<file path="src/rtl/fetch_pkg.sv">
// Shared fetch-path constants, the next-PC FSM state type and the target alignment helper.
package fetch_pkg;

  localparam int unsigned ADDR_W = 9;
  localparam int unsigned STEP = 4;
  localparam logic [ADDR_W-1:0] RESET_NPC = 9'd4;

  typedef enum logic [1:0] {
    SEQ  = 2'd0,
    PEND = 2'd1,
    SLOT = 2'd2
  } npc_state_e;

  // Word-align a byte address; low bits are dropped silently rather than trapped.
  function automatic logic [ADDR_W-1:0] align(input logic [ADDR_W-1:0] addr);
    return {addr[ADDR_W-1:2], 2'b00};
  endfunction

endpackage

</file>
<file path="src/rtl/pc_incr.sv">
// Sequential address incrementer; wraps modulo 2^ADDR_W. Shared with the jal link-address path.
module pc_incr #(
  parameter int unsigned ADDR_W = 9,
  parameter int unsigned STEP   = 4
) (
  input  logic [ADDR_W-1:0] pc_i,
  output logic [ADDR_W-1:0] pc_o
);

  assign pc_o = pc_i + ADDR_W'(STEP);

endmodule

</file>
<file path="src/rtl/npc_sequencer.sv">
// nPC register and delayed-branch sequencer feeding the PC register's pc_in.
module npc_sequencer
  import fetch_pkg::*;
(
  input  logic              clk,
  input  logic              reset,
  input  logic              stall,
  input  logic              branch_taken,
  input  logic [ADDR_W-1:0] branch_target,
  input  logic              jump,
  input  logic [ADDR_W-1:0] jump_target,
  output logic [ADDR_W-1:0] pc_next,
  output logic [ADDR_W-1:0] npc_out,
  output logic              le_pc,
  output logic              le_npc,
  output logic              in_delay_slot,
  output logic              redirect_err
);

  npc_state_e        state_q, state_d;
  logic [ADDR_W-1:0] npc_q, npc_d;
  logic [ADDR_W-1:0] pend_q, pend_d;
  logic              err_q, err_d;
  logic [ADDR_W-1:0] npc_inc_s;
  logic [ADDR_W-1:0] target_s;
  logic              req_s;

  pc_incr #(
    .ADDR_W(ADDR_W),
    .STEP  (STEP)
  ) u_pc_incr (
    .pc_i(npc_q),
    .pc_o(npc_inc_s)
  );

  always_comb begin
    req_s    = jump | branch_taken;
    target_s = align(jump ? jump_target : branch_target);

    state_d = state_q;
    npc_d   = npc_q;
    pend_d  = pend_q;
    err_d   = err_q;

    case (state_q)
      SEQ: begin
        if (!stall && req_s) begin
          npc_d   = target_s;
          state_d = SLOT;
        end else if (!stall) begin
          npc_d = npc_inc_s;
        end else if (req_s) begin
          pend_d  = target_s;
          state_d = PEND;
        end else begin
          state_d = SEQ;
        end
      end
      PEND: begin
        // Only one redirect may be outstanding; later ones are dropped and flagged.
        if (req_s) begin
          err_d = 1'b1;
        end else begin
          err_d = err_q;
        end
        if (!stall) begin
          npc_d   = pend_q;
          state_d = SLOT;
        end else begin
          state_d = PEND;
        end
      end
      SLOT: begin
        // Target already sits in npc_q; it reaches PC on this edge, so no step here.
        if (req_s) begin
          err_d = 1'b1;
        end else begin
          err_d = err_q;
        end
        if (!stall) begin
          state_d = SEQ;
        end else begin
          state_d = SLOT;
        end
      end
      default: begin
        state_d = SEQ;
      end
    endcase
  end

  always_ff @(posedge clk) begin
    if (reset) begin
      state_q <= SEQ;
      npc_q   <= RESET_NPC;
      pend_q  <= '0;
      err_q   <= 1'b0;
    end else begin
      state_q <= state_d;
      npc_q   <= npc_d;
      pend_q  <= pend_d;
      err_q   <= err_d;
    end
  end

  assign pc_next       = npc_q;
  assign npc_out       = npc_q;
  assign le_pc         = ~stall;
  assign le_npc        = ~stall;
  assign in_delay_slot = (state_q == SLOT);
  assign redirect_err  = err_q;

endmodule

</file>
<file path="config.mk">
export PLATFORM = asap7
export DESIGN_NAME = npc_sequencer
export DESIGN_NICKNAME = d
export VERILOG_FILES = /design/src/rtl/fetch_pkg.sv /design/src/rtl/pc_incr.sv /design/src/rtl/npc_sequencer.sv
export SDC_FILE = /design/constraint.sdc
export NUM_CORES = 1
export LEC_CHECK = 0
export ABC_AREA = 1
export BUFFER_PORTS_ARGS = -buffer_cell BUFx2_ASAP7_75t_R
export CORE_ASPECT_RATIO = 1.1
export CORE_MARGIN = 2.5
export CORE_UTILIZATION = 43
export CORNER = BC
export CTS_CLUSTER_DIAMETER = 5
export DETAILED_ROUTE_END_ITERATION = 8
export PLACE_DENSITY = 0.66
export SLEW_MARGIN = 20
export SYNTH_ARGS = -nofsm -noshare
export SYNTH_HDL_FRONTEND = slang
export SYNTH_SLANG_ARGS = --single-unit
</file>
<file path="constraint.sdc">
# times in ps, capacitances in fF
create_clock -name clk -period 165 [get_ports clk]
set_input_delay 24.75 -clock clk [delete_from_list [all_inputs] [get_ports clk]]
set_output_delay 24.75 -clock clk [all_outputs]
set_load 10 [all_outputs]
</file>
==> impl_metrics.ini, run 1 <==
[sta]
max_freq_mhz = 6400
grt_setup_unrepaired = false
hold_slack_ps = 18.0
report.final.setup_viol = 0
tightestPinTransition_ps = 48.0
min_period_ps = 156
timing.final.hold_violations = 0
fin_skew_ps = 2.39
postLayoutSetupSlackWorst_ps = 8.73
slew-limit-headroom_pct = 85.0
final.setup.tns_ps = 0
share_of_the_clock_period_used_by_the_worst_path_pct = 94.7
drv_slew = 0

[worst_setup_path]
startpoint_type = flop
cp_cell_sequence = BUFx3, INVx1, BUFx2
ff2ff_path_depth = 5
crit_path_top_delay_cell = DFFHQNx1_ASAP7_75t_R
timing.critical_path.slowest_cell_delay_ps = 42
worst-path-buf-inv = 3
reg2reg_to = npc_out[7]
timing.critical_path.to_type = output pin
crit-reg2reg-launch = npc_out[3]
critical_path_arrival_ps = 132
timing.setup.critical_path_class = reg2out
crit_fanout = 4
reg2reg_setup_slack_ps = 19
critical_path.top_delay_family = buffers and inverters
critical_path_required_ps = 140

[logic_synthesis]
synthTopCellsByCount = AOI21x1_ASAP7_75t_R (22), AO21x1_ASAP7_75t_R (17), DFFHQNx1_ASAP7_75t_R (17)
async_reset_ff_share_pct = 0
post_synth_main_area_contributors = DFFHQNx1_ASAP7_75t_R (29%), AOI21x1_ASAP7_75t_R (15%), AO21x1_ASAP7_75t_R (8.7%)
postSynthRegisterBits = 17
cell_accounting_for_the_most_synthesized_area = DFFHQNx1_ASAP7_75t_R
synth_most_common_cell = AOI21x1_ASAP7_75t_R
synthCells = 145
yosys_warnings = 1
mappedNetlistArea_um2 = 17.2
synth_largest_type_area_fraction_pct = 28.9
syn_avg_cell_area_um2 = 0.118
synth.yosys.seq_area_share_pct = 28.9
synth_cell_type_count = 25
yosys_most_used_dff = DFFHQNx1_ASAP7_75t_R

[power]
power.density_nw_per_um2 = 24700
ir_drop_worst_vdd_mv = 5.48
clk_network_pwr_share_pct = 22.6
p_int_uw = 313
power.sequential.fraction_pct = 36.4
power.switching_fraction_pct = 39.1
p_leak_nw = 11.6
net_switching_power_uw = 201
power.combinational.fraction_pct = 40.9

[die]
rows = 23
core-area_um2 = 36.9
ioPinCount = 45
die_width_um = 11.0
fp.dieArea_um2 = 128
initial_utilization_pct = 46.6
die_y_um = 11.6

[route]
routed_length_on_m2_um = 134
routed_wire_length_per_instance_um = 1.63
detailedRoute.firstPassIterationCount = 2
detail_route.wirelength_um = 365
postRouteAntennaNets = 0
routed-via-count = 1213
wl_m4_um = 54
detail_route.drc_violations = 0
drt-vias-per-instance = 5.42
m3RoutedLength_um = 161
first_iter_violations = 5

[clocking]
clkSlewWorstSetupHoldPaths_ps = 24
post_cts_hold_fix_bufs = 0
cts_inserted_buffers = 3
cts.path.max_buffers = 2
cts_root_buffer = BUFx2_ASAP7_75t_R
cts.htree.levels = 1
cts.sinks = 17
postCtsResizedCells = 0
tritoncts = built
clk-insertion-delay-late_ps = 33

[min_path]
holdCritPathClass = in2reg
holdPathEnd = npc_out[8]
min_delay_path_depth = 5
holdCritStartpoint = branch_target[8]

[final_layout]
drive_above_1_share_pct = 42.7
flow.area_growth_from_synthesis_pct = 21.2
finish.cell_count_without_fillers = 224
n_antenna_cell = 0
num-fill-cells = 211
final_net_count = 202

[place]
pre_cts_ws_ps = 14.7
placement.io_buffers = 36
gp_routability_congestion = 0.484
place_inst = 219
dpl.hpwl_um = 329

[flow_run]
max_cap_violations = 0

[global_routing]
grt_util_all_layers_pct = 3.57
grt.overflow.total = 0
grt_max_degree = 14
first_pass_grt_wire_length_um = 590
first_global_vias = 1237

[outcome]
run_status = finished clean
worst register-to-register path, stage delays in order, from the launching register on:
cell and delay [ps]:
DFFHQNx1_ASAP7_75t_R 48, NOR2x1_ASAP7_75t_R 27, NAND3x1_ASAP7_75t_R 20, XOR2x2_ASAP7_75t_R 28, OAI21x1_ASAP7_75t_R 8, AOI21x1_ASAP7_75t_R 9
kinds of logic after synthesis:
| family | share of synthesized area [%] |
|---|---|
| other cells | 0.255 |
| simple gates | 17.7 |
| xor+xnor | 2.80 |
| flops | 28.9 |
| buf+inv | 13.7 |
| compound gates | 36.7 |
layer usage:
metal | track usage [%] | part of all wire [%] | up-vias
M3 | 6.72 | 44 | 58
M2 | 6.55 | 37 | 613
M7 | 0 | 0 | -
M6 | 0 | 0 | 0
M5 | 1.36 | 3.8 | 0
M4 | 2.92 | 15 | 16
M1 | - | - | 526
worst max path at each step:
stage | cells after the start | from | end
after global routing | 3 | npc_out[2] | npc_out[2]
after CTS | 3 | npc_out[2] | npc_out[2]
after global placement | 7 | jump | pend_q[4]
after detailed placement | 5 | npc_out[3] | npc_out[7]
after floorplan | 5 | npc_out[4] | npc_out[5]
final | 3 | npc_out[2] | npc_out[2]
stage by stage:
stage / cell area (µm²) / utilization (%) / total power, mW
floorplan: 17.3 / - / 0.376
global placement: 20.3 / 55.0 / 0.403
detailed placement: 20.3 / 55.0 / 0.405
CTS: 20.8 / 56.4 / 0.519
global route: 20.8 / 56.4 / 0.531
finish: 20.8 / 56.4 / 0.515
power groups by stage:
stage / Combinational [mW] / Sequential, mW / Clock (mW)
2_1_floorplan: 0.183 / 0.193 / 0
3_3_place_gp: 0.209 / 0.194 / 0
3_5_place_dp: 0.211 / 0.194 / 0
4_1_cts: 0.213 / 0.188 / 0.119
5_1_grt: 0.219 / 0.189 / 0.123
6_report: 0.210 / 0.188 / 0.117
cell usage in the layout, fill, tap and decap left out, drive strengths merged:
cell / synthesis / routed
BUF: 16 / 46
AOI21: 22 / 22
INV: 19 / 19
AO21: 17 / 17
DFFHQN: 17 / 17
OA21: 10 / 10
AND2: 9 / 9
OAI21: 8 / 8
NOR2: 8 / 8
NAND2: 7 / 7
TIELO: 1 / 4
NAND3: 3 / 3
XOR2: 3 / 3
OR2: 2 / 2
AOI211: 1 / 1
AO32: 1 / 1
AND3: 1 / 1
flip-flops by register name (all words and copies together), names as in the netlist:
signal,flops
redirect_err,1
pend_q,7
state_q,2
npc_out,7
final cells by class:
cell class	count	area [µm²]	share of cell area [%]
multi-input combinational	92	9.83	47.2
clock buffer	4	0.452	2.17
sequential	17	4.96	23.8
tap	46	1.34	6.44
inverter	19	0.919	4.41
tie	4	0.175	0.840
timing repair buffer	42	3.15	15.1
what timing repair did:
item | CTS | global route
endpoints found under the setup margin | 1 | 0
endpoints found under the hold margin | 0 | 0
setup buffers | 1 | 0
Power figures use the tool's default switching activity.
==> inputs of run 2 (changes only) <==
--- a/config.mk
+++ b/config.mk
@@ -7,8 +7,8 @@
 export LEC_CHECK = 0
 export ABC_AREA = 1
 export BUFFER_PORTS_ARGS = -buffer_cell BUFx2_ASAP7_75t_R
+export CAP_MARGIN = 20
 export CORE_ASPECT_RATIO = 1.1
-export CORE_MARGIN = 2.5
 export CORE_UTILIZATION = 43
 export CORNER = BC
 export CTS_CLUSTER_DIAMETER = 5
==> impl_metrics.ini, run 2 (synthesis gave the netlist of run 1 again) <==
[outcome]
run_status = finished clean

[clocking]
tritoncts = built
cts.path.max_buffers = 2
cts.sinks = 17
cts_root_buffer = BUFx2_ASAP7_75t_R
clkSlewWorstSetupHoldPaths_ps = 22
cts_inserted_buffers = 3
postCtsResizedCells = 0
cts.htree.levels = 1
clk-insertion-delay-late_ps = 33

[sta]
final.setup.tns_ps = 0
min_period_ps = 157
timing.final.hold_violations = 0
share_of_the_clock_period_used_by_the_worst_path_pct = 95.2
max_freq_mhz = 6360
fin_skew_ps = 2.34
postLayoutSetupSlackWorst_ps = 7.89
drv_slew = 0
tightestPinTransition_ps = 47.6
grt_setup_unrepaired = false
report.final.setup_viol = 0
slew-limit-headroom_pct = 85.1

[place]
gp_routability_congestion = 0.495
placement.io_buffers = 36
dpl.hpwl_um = 259
pre_cts_ws_ps = 17.1
place_inst = 221

[die]
ioPinCount = 45
fp.dieArea_um2 = 69.2
die_width_um = 8.03
rows = 24
initial_utilization_pct = 44.2
die_y_um = 8.63
core-area_um2 = 38.8

[final_layout]
drive_above_1_share_pct = 42.7
flow.area_growth_from_synthesis_pct = 20.6
finish.cell_count_without_fillers = 226
final_net_count = 202
most-common-layout-cells = BUFx2_ASAP7_75t_R (40), AOI21x1_ASAP7_75t_R (22), AO21x1_ASAP7_75t_R (17), DFFHQNx1_ASAP7_75t_R (17), INVx1_ASAP7_75t_R (15)
n_antenna_cell = 0
mostFrequentLayoutCell = BUFx2_ASAP7_75t_R

[route]
routed_wire_length_per_instance_um = 1.32
detailedRoute.firstPassIterationCount = 2
detail_route.wirelength_um = 299
detail_route.drc_violations = 0
first_iter_violations = 14
routed-via-count = 1211
postRouteAntennaNets = 0
drt-vias-per-instance = 5.36

[power]
ir_drop_worst_vdd_mv = 3.56
p_leak_nw = 11.4
totalPowerFinal_uw = 480
power.density_nw_per_um2 = 23100

[global_routing]
grt_max_degree = 14
first_pass_grt_wire_length_um = 529
grt.overflow.total = 0
first_global_vias = 1259
grt_util_all_layers_pct = 5.82

[worst_setup_path]
critical_path.top_delay_family = buffers and inverters
critical_path_required_ps = 140
reg2reg_to = npc_out[7]
cp_cell_sequence = BUFx3, INVx1, BUFx2
reg2reg_setup_slack_ps = 19
critical_path_arrival_ps = 132
timing.critical_path.slowest_cell_delay_ps = 42
timing.setup.critical_path_class = reg2out
worst-path-buf-inv = 3
timing.critical_path.to_type = output pin
crit_fanout = 4
crit-reg2reg-launch = npc_out[3]
startpoint_type = flop
ff2ff_path_depth = 5
crit_path_top_delay_cell = DFFHQNx1_ASAP7_75t_R

[min_path]
holdCritStartpoint = branch_target[5]
holdPathEnd = npc_out[5]
min_delay_path_depth = 5
holdCritPathClass = in2reg

[flow_run]
max_cap_violations = 0
[run 2: worst register-to-register path: cells and delay by family, from the launching register on]
| kind | cells | stage delay (ps) |
|---|---|---|
| compound gates | 2 | 17 |
| flops | 1 | 48 |
| xor+xnor | 1 | 28 |
| simple gates | 2 | 46 |
[run 2: worst max-delay path by stage]
| stage | startpoint | to | slack, ps | depth (start not counted) |
|---|---|---|---|---|
| floorplan | npc_out[4] | npc_out[5] | 5 | 5 |
| global placement | npc_out[3] | npc_out[7] | 18 | 5 |
| detailed placement | npc_out[3] | npc_out[7] | 17 | 5 |
| CTS | npc_out[2] | npc_out[2] | 8 | 3 |
| global route | npc_out[2] | npc_out[2] | 3 | 3 |
| finish | npc_out[2] | npc_out[2] | 8 | 3 |
[run 2: through the flow]
| stage | hold slack (ps) | util (%) | cell area, µm² |
|---|---|---|---|
| floorplan | 29.6 | - | 17.3 |
| global placement | 35.3 | 52.4 | 20.3 |
| detailed placement | 35.7 | 52.4 | 20.3 |
| CTS | 18.6 | 53.3 | 20.7 |
| global route | 18.5 | 53.3 | 20.7 |
| finish | 18.5 | 53.3 | 20.7 |
[run 2: what timing repair did]
item	in CTS	in global routing
setup buffers	1	0
hold endpoints to repair	0	0
endpoints found under the setup margin	1	0
hold buffers	0	0
[run 2: final cells by class]
class                           instances  area [µm²]
Clock buffer                            4       0.292
Fill cell                             223        18.1
Inverter                               19       0.919
Multi-Input combinational cell         92        9.83
Sequential cell                        17        4.96
Tap cell                               48        1.40
Tie cell                                4       0.175
Timing Repair Buffer                   42        3.15
[run 2: metal layers]
metal  up-vias  track usage (%)  wire [µm]
M4          13             2.23         31
M2         614             11.7        115
M5           0             3.13         15
M1         526                -          -
M3          58             11.4        137
M7           -                0          0
M6           0                0          0
[run 2: power breakdown]
group / total, mW / switching (mW) / internal [mW] / leakage [nW]
clock: 0.0827 / 0.0503 / 0.0324 / 0.174
sequential: 0.188 / 0.0130 / 0.175 / 2.72
combinational: 0.209 / 0.136 / 0.0734 / 8.54
